### config.mk
export PLATFORM = ihp-sg13g2
export DESIGN_NAME = pc_msg_router
export DESIGN_NICKNAME = d
export VERILOG_FILES = /design/src/rtl/pc_msg_router_pkg.sv /design/src/rtl/msg_fwd_reg.sv /design/src/rtl/pc_msg_router.sv
export SDC_FILE = /design/constraint.sdc
export NUM_CORES = 1
export LEC_CHECK = 0
export ABC_AREA = 1
export BUFFER_PORTS_ARGS = -buffer_cell sg13g2_buf_2
export CAP_MARGIN = 0
export CORE_MARGIN = 20
export CORE_UTILIZATION = 45
export DETAILED_ROUTE_END_ITERATION = 10
export GPL_TIMING_DRIVEN = 0
export MAX_ROUTING_LAYER = Metal4
export PLACE_DENSITY = 0.7
export SETUP_SLACK_MARGIN = 0.05
export SYNTH_ARGS = -nofsm -noshare
export SYNTH_HDL_FRONTEND = slang
export SYNTH_SLANG_ARGS = --single-unit
### constraint.sdc
create_clock -name bus_clk -period 2.3 [get_ports bus_clk]
set_input_delay 0.23 -clock bus_clk [delete_from_list [all_inputs] [get_ports bus_clk]]
set_output_delay 0.23 -clock bus_clk [all_outputs]
set_load 0.05 [all_outputs]
### src/rtl/pc_msg_router_pkg.sv
// Shared definitions for the host message router: word tags, control opcodes,
// FSM state encoding and a constant log2 helper.
package pc_msg_router_pkg;

  localparam logic [1:0] TAG_PIXEL      = 2'b00;
  localparam logic [1:0] TAG_LAST_COEFF = 2'b01;
  localparam logic [1:0] TAG_COEFF      = 2'b10;
  localparam logic [1:0] TAG_CTRL       = 2'b11;

  localparam logic [5:0] OP_STATUS = 6'd0;
  localparam logic [5:0] OP_CLEAR  = 6'd1;

  typedef enum logic [1:0] {
    ST_HDR,
    ST_BURST,
    ST_REPLY,
    ST_ERROR
  } state_t;

  // Ceiling log2; exact for the power-of-two burst lengths used here.
  function automatic int unsigned log2(input int unsigned v);
    int unsigned r;
    r = 0;
    for (int unsigned i = 0; i < 32; i++) begin
      if ((64'd1 << i) < 64'(v)) r = i + 1;
    end
    return r;
  endfunction

endpackage

### src/rtl/msg_fwd_reg.sv
// One-cycle forwarding register: latches the acked host word and raises the
// write strobe of whichever clock-crossing FIFO it was routed to.
module msg_fwd_reg
  import pc_msg_router_pkg::*;
#(
  parameter int XB_SIZE = 32
) (
  input  logic               bus_clk,
  input  logic               reset,
  input  logic               pix_sel,
  input  logic               dram_sel,
  input  logic [XB_SIZE-1:0] data_in,
  output logic               pix_wren,
  output logic               dram_wren,
  output logic [XB_SIZE-1:0] fwd_data
);

  always_ff @(posedge bus_clk or posedge reset) begin
    if (reset) begin
      pix_wren  <= 1'b0;
      dram_wren <= 1'b0;
      fwd_data  <= '0;
    end else begin
      pix_wren  <= pix_sel;
      dram_wren <= dram_sel;
      if (pix_sel || dram_sel) fwd_data <= data_in;
    end
  end

endmodule

### src/rtl/pc_msg_router.sv
// Host message router: parses tagged words from the Xillybus FWFT FIFO, forwards
// pixels and coefficient bursts, answers status queries and flags protocol errors.
module pc_msg_router
  import pc_msg_router_pkg::*;
#(
  parameter int XB_SIZE     = 32,
  parameter int BURST_WORDS = 16,
  parameter int CNT_SIZE    = 16
) (
  input  logic               bus_clk,
  input  logic               reset,
  input  logic               pc_msg_empty,
  input  logic [XB_SIZE-1:0] pc_msg,
  output logic               pc_msg_ack,
  input  logic               pix_full,
  output logic               pix_wren,
  input  logic               dram_full,
  output logic               dram_wren,
  output logic [XB_SIZE-1:0] fwd_data,
  input  logic               fpga_msg_full,
  output logic               fpga_msg_valid,
  output logic [XB_SIZE-1:0] fpga_msg,
  output logic               coeff_done,
  output logic               error
);

  localparam int IDX_W = (log2(BURST_WORDS) > 0) ? int'(log2(BURST_WORDS)) : 1;
  localparam logic [IDX_W-1:0] LAST_IDX = IDX_W'(BURST_WORDS - 1);

  state_t              state, state_nxt;
  logic [1:0]          tag;
  logic [5:0]          opcode;
  logic                pix_sel, dram_sel;
  logic [IDX_W-1:0]    burst_idx;
  logic                last_flag;
  logic [CNT_SIZE-1:0] n_burst, n_pixel;
  logic [31:0]         reply_word;

  assign tag        = pc_msg[1:0];
  assign opcode     = pc_msg[7:2];
  assign reply_word = {16'(n_burst), 8'(n_pixel), 4'b0000, coeff_done, error, 2'b11};

  always_ff @(posedge bus_clk or posedge reset) begin
    if (reset) state <= ST_HDR;
    else       state <= state_nxt;
  end

  always_comb begin
    state_nxt  = state;
    pc_msg_ack = 1'b0;
    pix_sel    = 1'b0;
    dram_sel   = 1'b0;
    case (state)
      ST_HDR: begin
        case (tag)
          TAG_PIXEL: begin
            pc_msg_ack = !pc_msg_empty && !pix_full;
            pix_sel    = pc_msg_ack;
          end
          TAG_COEFF, TAG_LAST_COEFF: begin
            pc_msg_ack = !pc_msg_empty && !dram_full;
            dram_sel   = pc_msg_ack;
            if (pc_msg_ack) state_nxt = ST_BURST;
          end
          default: begin
            pc_msg_ack = !pc_msg_empty && !fpga_msg_full;
            if (pc_msg_ack) begin
              if (opcode == OP_STATUS)     state_nxt = ST_REPLY;
              else if (opcode != OP_CLEAR) state_nxt = ST_ERROR;
            end
          end
        endcase
      end
      ST_BURST: begin
        pc_msg_ack = !pc_msg_empty && !dram_full;
        dram_sel   = pc_msg_ack;
        if (pc_msg_ack && burst_idx == LAST_IDX) state_nxt = ST_HDR;
      end
      ST_REPLY: begin
        if (!fpga_msg_full) state_nxt = ST_HDR;
      end
      default: state_nxt = ST_ERROR;
    endcase
  end

  // burst_idx is exactly log2(BURST_WORDS) wide, so the increment past the
  // last word wraps it back to 0 without an explicit clear.
  always_ff @(posedge bus_clk or posedge reset) begin
    if (reset) begin
      burst_idx      <= '0;
      last_flag      <= 1'b0;
      n_burst        <= '0;
      n_pixel        <= '0;
      coeff_done     <= 1'b0;
      error          <= 1'b0;
      fpga_msg_valid <= 1'b0;
      fpga_msg       <= '0;
    end else begin
      fpga_msg_valid <= 1'b0;
      case (state)
        ST_HDR: begin
          if (pc_msg_ack) begin
            case (tag)
              TAG_PIXEL: n_pixel <= n_pixel + 1'b1;
              TAG_COEFF, TAG_LAST_COEFF: begin
                burst_idx <= IDX_W'(1);
                last_flag <= (tag == TAG_LAST_COEFF);
              end
              default: begin
                if (opcode == OP_CLEAR) begin
                  n_burst    <= '0;
                  n_pixel    <= '0;
                  coeff_done <= 1'b0;
                end else if (opcode != OP_STATUS) begin
                  error <= 1'b1;
                end
              end
            endcase
          end
        end
        ST_BURST: begin
          if (pc_msg_ack) begin
            burst_idx <= burst_idx + 1'b1;
            if (burst_idx == LAST_IDX) begin
              n_burst <= n_burst + 1'b1;
              if (last_flag) coeff_done <= 1'b1;
            end
          end
        end
        ST_REPLY: begin
          if (!fpga_msg_full) begin
            fpga_msg_valid <= 1'b1;
            fpga_msg       <= XB_SIZE'(reply_word);
          end
        end
        default: ;
      endcase
    end
  end

  msg_fwd_reg #(.XB_SIZE(XB_SIZE)) u_fwd (
    .bus_clk   (bus_clk),
    .reset     (reset),
    .pix_sel   (pix_sel),
    .dram_sel  (dram_sel),
    .data_in   (pc_msg),
    .pix_wren  (pix_wren),
    .dram_wren (dram_wren),
    .fwd_data  (fwd_data)
  );

endmodule

==> results of run 1 <==
-- per-stage QoR --
| stage | utilization | hold slack [ns] | setup WS, ns | total power, W | cells |
|---|---|---|---|---|---|
| after floorplan | - | 0.268 | 0.224 | 0.00499 | 416 |
| after global placement | 0.531 | 0.285 | -0.427 | 0.00559 | 519 |
| after detailed placement | 0.543 | 0.287 | 0.554 | 0.00565 | 546 |
| after CTS | 0.568 | 0.0583 | 0.550 | 0.00657 | 564 |
| after global routing | 0.568 | 0.0211 | 0.404 | 0.00680 | 564 |
| final | 0.568 | 0.0724 | 0.561 | 0.00650 | 564 |
-- kinds of logic (layout without fill, tap and decap cells) --
family | Yosys count | in the layout
muxes | 33 | 33
buffers and inverters | 65 | 213
xor gates and xnor gates | 1 | 1
and+or+nand+nor | 150 | 150
AOI/OAI and AO/OA | 68 | 68
other | 1 | 4
DFF | 95 | 95
-- final timing paths --
path                                       to  slack, ns  cells past startpoint
setup reg to reg           u_fwd.fwd_data[13]       0.56                     12
hold / removal             u_fwd.fwd_data[15]       0.07                      2
min in group asynchronous            state[1]       0.35                      4
setup / recovery           u_fwd.fwd_data[13]       0.56                     12
hold reg to reg                  burst_idx[2]       0.30                      2
max in group asynchronous        fpga_msg[12]       1.35                      6
-- critical path: stages (launching register included) --
cell	delay [ns]
dfrbpq_1	0.25
nor2b_1	0.14
buf_4	0.11
buf_1	0.15
nand2_1	0.09
nand3_1	0.08
buf_8	0.10
nand2_2	0.08
nand2_2	0.05
buf_8	0.10
buf_16	0.08
buf_1	0.19
mux2_1	0.21
-- where the power goes --
group / switching [W] / internal [W]
Sequential: 0.000235 / 0.00316
Clock: 0.000384 / 0.000526
Combinational: 0.00143 / 0.000769
-- registers in the layout, indices dropped and copies added, names as in the netlist --
signal,cells
fpga_msg_valid,1
u_fwd.dram_wren,1
coeff_done,1
last_flag,1
error,1
u_fwd.pix_wren,1
state,2
n_pixel,8
u_fwd.fwd_data,32
n_burst,16
burst_idx,4
fpga_msg,27
-- area by class of cell --
class,instances,share of cell area
inverter,48,0.0298
timing repair buffer,130,0.122
multi-input combinational,252,0.267
sequential,95,0.503
buffer,17,0.0318
clock buffer,17,0.0424
clock inverter,1,0.000589
tie,4,0.00314
-- layout by cell type (no fill, tap or decap), types with 3 or more instances in the layout --
cell type	n
a21oi_1	47
a22oi_1	4
buf_1	37
buf_16	3
buf_2	103
buf_8	19
dfrbpq_1	95
inv_1	45
mux2_1	32
nand2_1	43
nand2_2	3
nand2b_1	6
nand3_1	17
nand4_1	5
nor2_1	51
nor2_2	7
nor2b_1	4
nor3_1	10
o21ai_1	17
tielo	4
-- layer usage --
layer	up-vias	track usage	wire [um]
Metal5	-	-	0
Metal3	36	0.120	7130
Metal1	1728	-	-
Metal2	1393	0.160	7040
Metal4	0	0	216
==> metrics.txt, run 1 <==
outcome=complete, but fails checks; violated checks=max-fanout violations; startpoint of the worst hold path=pc_msg[15]; gate count of the mapped netlist=413; post-route cell area=9250 um^2; leading post-synthesis cells by instance count=dfrbpq_1, nor2_1, a21oi_1; total routed wirelength=14.4 mm; post-synthesis simple-gate area fraction=0.160; number of unique standard cell types used by synthesis=27; compound-gate portion of the synthesized area=0.0811; Syn-to-layout area delta=20.1%; number of routed nets with antenna violations=0; DIE HEIGHT=171 um; count of synthesis-stage warnings from yosys=1; shortest clock period the worst path allows after layout=1.74 ns; number of optimization iterations in the first detailed-route pass=4; clock input transition at the sequential cells of the worst setup and hold paths=0.03 ns; Avg Inst Size Synth=18.6 um^2; Primary FF master, synth=dfrbpq_1; GPL Wtd Cong=0.730; clk sink count=95; Routed wire per std cell=25.5 um; core outline area=16300 um^2; Max Transition Viols Final=0; number of max-fanout violations in the final report=1; critical path launch point type=flop; share of the synthesized netlist area taken by xor and xnor gates=0.00189; Syn Std Cell Area=7700 um^2; setup repair after global routing missed its margin=false; library cell used as clock root buffer=buf_4; Fin Setup TNS=0 ns; Fmax=575 MHz; path class of the lowest-slack min-delay path=in -> reg; Antenna diodes=0; count of instances resized after the clock tree is built=0; Worst Max-Slew Pin Slew=0.299 ns; global-route wire length before repair=22.4 mm; total of hold buffers inserted after clock tree synthesis=0; Crit. End Element=flop; Data arrival, critical path=1.97 ns; worst vdd rail ir drop=8030 uV; final setup violation count=0; DRC violations left=0; Initial Utilization=0.473; detailed-route via count=3157; Clock Skew=0.0152 ns; Tapcells=0; area taken by multi-input logic gates=2470 um^2; largest driver fanout on the critical path=8; vias in the first global route=3439; count of final hold-check violations=0; number of violations of the max-capacitance limit=0; count of state elements after synthesis=95; number of top-level design ports=108; pin count of the biggest net entering global routing=17; DP Area=8850 um^2; register cell area after layout=4650 um^2; horizontal extent of the die=171 um; Iteration-0 DRC Markers=103; placed wire-length estimate=11.7 mm; largest family of logic cells by synthesized area=simple AND/OR/NAND/NOR gates; share of the clock period used by the worst path after layout=0.756; number of rows created at floorplan=33; required time of the worst setup path=2.53 ns; top post-synthesis cells by area=dfrbpq_1, mux2_1, a21oi_1; fill cell instance count of the final layout=867; Final Net Count=603; CTS tree=done; buffer count from post-CTS setup fixing=0; most instantiated library cell after synthesis=dfrbpq_1; power density over the cells=703 nW/um^2; start point of the critical path=state[0]; buffer depth of the longest clock path=2; total gr overflow=0; number of buffer cells added on primary ports=103; Lkg Pwr=499 nW; Relative slew margins=0.881; proportion of layout cells with a drive suffix above 1=0.254; proportion of netlist area held by the largest area contributor=0.605; mux cell area share after synthesis=0.0780; overall track demand over capacity in global routing=0.0958; Die Outline Area=29200 um^2; ratio of routed vias to standard cells=5.60; Seq/Total Area, Yosys=0.605; Yosys top cell by area=dfrbpq_1; number of H-tree branching levels=4; number of buffers created by CTS=17; type of the worst setup path=reg -> reg; antenna violations before repair=0; Clk Latency, worst-skew pair=0.34 ns; startpoint of the worst-slack reg-to-reg timing path=state[0]
No activity file was read; power rests on OpenSTA's default activity.
==> run 2: changes to the inputs <==
--- a/config.mk
+++ b/config.mk
@@ -13,7 +13,7 @@
 export DETAILED_ROUTE_END_ITERATION = 10
 export GPL_TIMING_DRIVEN = 0
 export MAX_ROUTING_LAYER = Metal4
-export PLACE_DENSITY = 0.7
+export PLACE_DENSITY = 0.73
 export SETUP_SLACK_MARGIN = 0.05
 export SYNTH_ARGS = -nofsm -noshare
 export SYNTH_HDL_FRONTEND = slang
==> constraint.sdc (replaced) <==
create_clock -name bus_clk -period 1.4 [get_ports bus_clk]
set_input_delay 0.14 -clock bus_clk [delete_from_list [all_inputs] [get_ports bus_clk]]
set_output_delay 0.14 -clock bus_clk [all_outputs]
set_load 0.05 [all_outputs]
==> metrics.txt, run 2 (synthesis results as in run 1) <==
DP Area=8840 um^2 (-0.14%); critical path launch point type=flop; number of violations of the max-capacitance limit=0 (unchanged); DRC violations left=0 (unchanged); worst vdd rail ir drop=11000 uV (+37%); horizontal extent of the die=171 um (unchanged); violated checks=max-fanout violations; proportion of layout cells with a drive suffix above 1=0.257 (+0.00383); top library cells by usage in the layout, fill and taps aside=buf_2, dfrbpq_1, nor2_1; Cell Count, Final, Fillers Out=610 (+8.2%); R2R cell count=12 (unchanged); Power Total=0.0110 W (+70%); Clock Skew=0.00846 ns (-0.00676 ns); placed cells=544 (-0.37%); global-route wire length before repair=24.4 mm (+9.0%); outcome=complete, but fails checks; Crit. End Element=flop; power density over the cells=1100 nW/um^2 (+57%); count of final hold-check violations=0 (unchanged); detailed-route via count=3470 (+9.9%); startpoint of the worst-slack reg-to-reg timing path=state[0]; Routed wire per std cell=26.1 um (+2.3%); Worst Max-Slew Pin Slew=0.251 ns (-0.0481 ns); Metal2 track demand over resource in global routing=0.184 (+0.0247); number of cells on the worst hold path=3 (+1); buffer depth of the longest clock path=2 (unchanged); clk sink count=95 (unchanged); Clk Latency, worst-skew pair=0.34 ns (about the same); Metal4 global-route usage=0.000473 (+0.000473); share of the clock period used by the worst path after layout=0.940 (+0.184); antenna violations before repair=0 (unchanged); final setup violation count=0 (unchanged); start point of the critical path=state[0]; overall track demand over capacity in global routing=0.104 (+0.00772); Max Transition Viols Final=0 (unchanged); library cell used as clock root buffer=buf_4; Fmax=760 MHz (+32%); CTS tree=done; Antenna diodes=0 (unchanged); Data arrival, critical path=1.53 ns (-0.44 ns); GPL Wtd Cong=0.723 (-0.93%); DIE HEIGHT=171 um (unchanged); type of the worst setup path=reg -> reg; placed wire-length estimate=11.9 mm (+1.6%); Tapcells=0 (unchanged); pin count of the biggest net entering global routing=17 (unchanged); number of optimization iterations in the first detailed-route pass=4 (unchanged); number of buffers created by CTS=17 (unchanged); reg-to-reg slack, setup=0.08 ns (-0.48 ns); number of routed nets with antenna violations=0 (unchanged); largest driver fanout on the critical path=6 (-2); vias in the first global route=3593 (+4.5%); post-route cell area=10000 um^2 (+8.2%); endpoint of the most critical register-to-register path=u_fwd.fwd_data[31]; clock input transition at the sequential cells of the worst setup and hold paths=0.03 ns (about the same); required time of the worst setup path=1.61 ns (-0.92 ns); Initial Utilization=0.473 (unchanged); Lkg Pwr=477 nW (-4.4%); number of rows created at floorplan=33 (unchanged); path class of the lowest-slack min-delay path=in -> reg; Syn-to-layout area delta=30.0%; ratio of routed vias to standard cells=5.69 (+1.6%); total routed wirelength=15.9 mm (+11%); number of max-fanout violations in the final report=1 (unchanged); core outline area=16300 um^2 (unchanged); busiest grt layer=Metal2; Largest regs=u_fwd.fwd_data (32), fpga_msg (27), n_burst (16); flip-flop count of the largest register, all copies and words added=32 (unchanged); Largest Register=u_fwd.fwd_data; fill cell instance count of the final layout=776 (-10%); number of buffer cells added on primary ports=103 (unchanged); number of H-tree branching levels=4 (unchanged); Final Net Count=649 (+7.6%); worst setup path endpoint=u_fwd.fwd_data[31]; Iteration-0 DRC Markers=144 (+40%); number of top-level design ports=108 (unchanged); setup repair after global routing missed its margin=true; total gr overflow=0 (unchanged); GR Util Metal3=0.121 (+0.000241); Relative slew margins=0.900 (+0.0192); Die Outline Area=29200 um^2 (unchanged); most common cell after layout, fill and taps aside=buf_2; shortest clock period the worst path allows after layout=1.32 ns (-0.423 ns)
## run 2: cell types whose count changed in the layout (fill, tap and decap cells not counted), sizes merged
cell         before  now
dlygate4sd3       0   30
buf             164  180
## run 2: layer usage
layer | wire length (um) | part of all wire
Metal3 | 7240 | 0.45
Metal5 | 0 | 0
Metal2 | 8080 | 0.51
Metal4 | 595 | 0.037
## run 2: worst min-delay path by stage
stage / startpoint / end / slack [ns]
floorplan: pc_msg[6] / u_fwd.fwd_data[6] / 0.25
global placement: burst_idx[2] / burst_idx[2] / 0.28
detailed placement: burst_idx[2] / burst_idx[2] / 0.28
CTS: pc_msg[2] / u_fwd.fwd_data[2] / 0.002
global route: pc_msg[0] / u_fwd.fwd_data[0] / 0.01
finish: pc_msg[0] / last_flag / 0.04
## run 2: worst max-delay path, stage by stage (launching register included)
cell      delay (ns)
dfrbpq_2        0.20
nor2b_2         0.12
buf_8           0.09
buf_16          0.06
nand2_1         0.04
nand3_1         0.06
buf_8           0.09
nand2_2         0.06
nand2_2         0.05
buf_8           0.10
buf_16          0.08
buf_1           0.08
mux2_1          0.16
## run 2: layout make-up
class	instances	area [um^2]	share of cell area
Buffer	17	303	0.0303
Multi-Input combinational cell	252	2480	0.248
Clock inverter	1	5.44	0.000544
Clock buffer	17	392	0.0392
Tie cell	4	29.0	0.00290
Sequential cell	95	4660	0.466
Inverter	48	278	0.0277
Timing Repair Buffer	176	1860	0.186
## run 2: through the flow
stage           util  hold WS [ns]  setup TNS, ns  setup slack, ns
6_report       0.614        0.0450              0           0.0841
3_3_place_gp   0.532         0.280         -14.59           -0.182
5_1_grt        0.614        0.0146              0          0.00813
2_1_floorplan      -         0.252              0            0.159
4_1_cts        0.602       0.00189              0           0.0633
3_5_place_dp   0.543         0.285          -8.50           -0.332
## run 2: where the power goes
group          internal, W  switching (W)
logic              0.00149        0.00246
clock network     0.000863       0.000631
registers          0.00520       0.000404
total              0.00755        0.00350
## run 2: what timing repair did
item | in CTS | in global routing
pin swaps | 5 | 2
setup buffers | 8 | 10
endpoints found under the hold margin | 26 | 4
gates resized for setup | 18 | 5
hold buffers | 26 | 4
endpoints found under the setup margin | 50 | 40
==> run 3: changes to the inputs <==
--- a/config.mk
+++ b/config.mk
@@ -6,14 +6,13 @@
 export NUM_CORES = 1
 export LEC_CHECK = 0
 export ABC_AREA = 1
-export BUFFER_PORTS_ARGS = -buffer_cell sg13g2_buf_2
 export CAP_MARGIN = 0
 export CORE_MARGIN = 20
 export CORE_UTILIZATION = 45
 export DETAILED_ROUTE_END_ITERATION = 10
+export DONT_BUFFER_PORTS = 1
 export GPL_TIMING_DRIVEN = 0
 export MAX_ROUTING_LAYER = Metal4
-export PLACE_DENSITY = 0.73
 export SETUP_SLACK_MARGIN = 0.05
 export SYNTH_ARGS = -nofsm -noshare
 export SYNTH_HDL_FRONTEND = slang
==> metrics.txt, run 3 (synthesis results as in run 1) <==
count of final hold-check violations=0 (unchanged); total gr overflow=0 (unchanged); Sw Share=0.320 (+0.00343); outcome=complete, but fails checks; Lkg Pwr=509 nW (+6.6%); share of power burned in the clock network=0.143 (+0.008); sink of the worst hold path=n_pixel[3]; cell-by-cell listing of the critical path=dlygate4sd3_1 > nor2_2 > nand2_1 > nand2_1 > nand2_1 > nand3_1 > buf_8 > nand2_2 > nand2_2 > buf_8 > buf_16 > buf_16 > buf_16 > mux2_1; placed cells=442 (-19%); endpoint of the most critical register-to-register path=u_fwd.fwd_data[12]; slowest stage cell, crit path=dlygate4sd3_1; fill cell instance count of the final layout=804 (+3.6%); total routed wirelength=15.1 mm (-4.9%); Worst Max-Slew Pin Slew=0.271 ns (+0.0201 ns); core outline area=16300 um^2 (unchanged); DRC violations left=0 (unchanged); area taken by multi-input logic gates=2540 um^2 (+2.5%); critical path launch point type=input port; internal power summed over all cells=0.00719 W (-4.8%); overall track demand over capacity in global routing=0.100 (-0.00353); DP Area=7910 um^2 (-10%); number of top-level design ports=108 (unchanged); share of the clock period used by the worst path after layout=0.988 (+0.0480); Clock Skew=0.00593 ns (-0.00253 ns); part of the total power dissipated in sequential elements=0.663 (+0.156); proportion of layout cells with a drive suffix above 1=0.148 (-0.109); setup slack at placement=-0.408 ns (-0.0759 ns); flip-flop count of the largest register, all copies and words added=32 (unchanged); Die Outline Area=29200 um^2 (unchanged); Fmax=723 MHz (-4.9%); number of buffers created by CTS=17 (unchanged); Initial Utilization=0.473 (unchanged); worst-case setup margin in the final layout=0.0170 ns (-0.0671 ns); number of optimization iterations in the first detailed-route pass=4 (unchanged); count of buffer and inverter cells on the critical path=6 (unchanged); power density over the cells=1120 nW/um^2 (+1.8%); path class of the lowest-slack min-delay path=in -> reg; Relative slew margins=0.892 (-0.00802); library cell used as clock root buffer=buf_4; setup repair after global routing missed its margin=true; startpoint of the worst hold path=pc_msg[0]; Iteration-0 DRC Markers=124 (-14%); required time of the worst setup path=1.62 ns (about the same); CTS tree=done; type of the worst setup path=in -> reg; detailed-route via count=3085 (-11%); pin count of the biggest net entering global routing=17 (unchanged); GPL Wtd Cong=0.706 (-2.4%); vias in the first global route=3251 (-9.5%); Crit. End Element=flop; final setup violation count=0 (unchanged); post-route cell area=9400 um^2 (-6.0%); number of rows created at floorplan=33 (unchanged); worst vdd rail ir drop=13900 uV (+26%); largest driver fanout on the critical path=8 (+2); Largest regs=u_fwd.fwd_data (32), fpga_msg (27), n_burst (16); ratio of routed vias to standard cells=5.94 (+4.5%); number of violations of the max-capacitance limit=0 (unchanged); Data arrival, critical path=1.60 ns (+0.07 ns); most common cell after layout, fill and taps aside=dfrbpq_1; Clk Latency, worst-skew pair=0.34 ns (about the same); top library cells by usage in the layout, fill and taps aside=dfrbpq_1, nor2_1, a21oi_1; number of H-tree branching levels=4 (unchanged); buffer depth of the longest clock path=2 (unchanged); Antenna diodes=0 (unchanged); gate family responsible for the most delay along the worst path=buffers and inverters; reg-to-reg slack, setup=0.02 ns (-0.07 ns); Comb pwr share=0.194 (-0.164); Max Transition Viols Final=0 (unchanged); horizontal extent of the die=171 um (unchanged); antenna violations before repair=0 (unchanged); number of cells on the worst hold path=3 (unchanged); global-route wire length before repair=23.2 mm (-5.2%); Routed wire per std cell=29.2 um (+12%); number of buffer cells added on primary ports=0 (-100%); shortest clock period the worst path allows after layout=1.38 ns (+0.0671 ns); clock input transition at the sequential cells of the worst setup and hold paths=0.04 ns (about the same); Tapcells=0 (unchanged); violated checks=max-fanout violations; Largest Register=u_fwd.fwd_data; Critical Path Max Stage Delay=0.38 ns (+0.18 ns); startpoint of the worst-slack reg-to-reg timing path=state[0]; register cell area after layout=4660 um^2 (unchanged); clk sink count=95 (unchanged); number of max-fanout violations in the final report=1 (unchanged); final core utilization=0.577 (-0.0369); R2R cell count=12 (unchanged); Cell Count, Final, Fillers Out=519 (-15%); Syn-to-layout area delta=22.2%; switching pwr=0.00338 W (-3.3%); number of routed nets with antenna violations=0 (unchanged); placed wire-length estimate=11.2 mm (-5.9%); DIE HEIGHT=171 um (unchanged); Final Net Count=558 (-14%)
run 3: cell count changes in the layout (fill, tap and decap cells not counted), moves of 4 or more:
cell	before	now
dlygate4sd3_1	30	39
buf_2	106	8
nor2_1	50	46
buf_1	45	38
nor2_2	8	12
run 3: worst reg2reg max path, stage by stage, from the launching register on:
cell and delay (ns):
dfrbpq_2 0.19, buf_2 0.08, nor2_2 0.11, nand3_1 0.13, nand3_1 0.09, buf_8 0.11
nand2_2 0.06, nand2_2 0.04, buf_8 0.08, buf_16 0.07, buf_16 0.06, buf_16 0.07
mux2_1 0.16
run 3: how the worst max path moves through the flow:
stage,cells past startpoint,from,slack [ns],endpoint
4_1_cts,13,pc_msg[1],0.05,u_fwd.fwd_data[0]
6_report,14,pc_msg[1],0.02,u_fwd.fwd_data[12]
3_5_place_dp,12,state[0],-0.41,u_fwd.fwd_data[23]
2_1_floorplan,10,state[0],0.16,u_fwd.fwd_data[0]
5_1_grt,12,state[0],-0.06,u_fwd.fwd_data[12]
3_3_place_gp,1,reset,-0.09,fpga_msg[25]
run 3: power by group through the flow:
stage          Clock [W]  Combinational, W  Sequential, W
2_1_floorplan          0           0.00135        0.00683
4_1_cts          0.00155           0.00186        0.00706
3_3_place_gp           0           0.00156        0.00708
6_report         0.00151           0.00205        0.00701
5_1_grt          0.00166           0.00227        0.00714
3_5_place_dp           0           0.00166        0.00709
run 3: metrics by stage:
step           total power (W)  hold slack, ns  TNS, ns
6_report                0.0106          0.0164        0
3_5_place_dp           0.00874           0.265   -10.14
2_1_floorplan          0.00819           0.252        0
5_1_grt                 0.0111          0.0103   -0.753
4_1_cts                 0.0105          0.0101        0
3_3_place_gp           0.00864           0.261    -6.48
run 3: metal layers:
| layer | part of all wire | global-route usage | routed length (um) |
|---|---|---|---|
| Metal3 | 0.47 | 0.119 | 7150 |
| Metal2 | 0.51 | 0.174 | 7710 |
| Metal5 | 0 | - | 0 |
| Metal4 | 0.019 | 0.00158 | 282 |
run 3: what timing repair did:
item | CTS | global route
hold endpoints to repair | 36 | 1
endpoints found under the setup margin | 54 | 42
hold buffers | 38 | 1
setup buffers | 10 | 10
pin swaps | 4 | 7
gates resized for setup | 16 | 32
run 3: layout make-up:
| class | count | area share |
|---|---|---|
| Multi-Input combinational cell | 252 | 0.270 |
| Inverter | 48 | 0.0295 |
| Sequential cell | 95 | 0.495 |
| Clock inverter | 1 | 0.000579 |
| Clock buffer | 17 | 0.0417 |
| Buffer | 16 | 0.0264 |
| Tie cell | 4 | 0.00309 |
| Timing Repair Buffer | 86 | 0.133 |
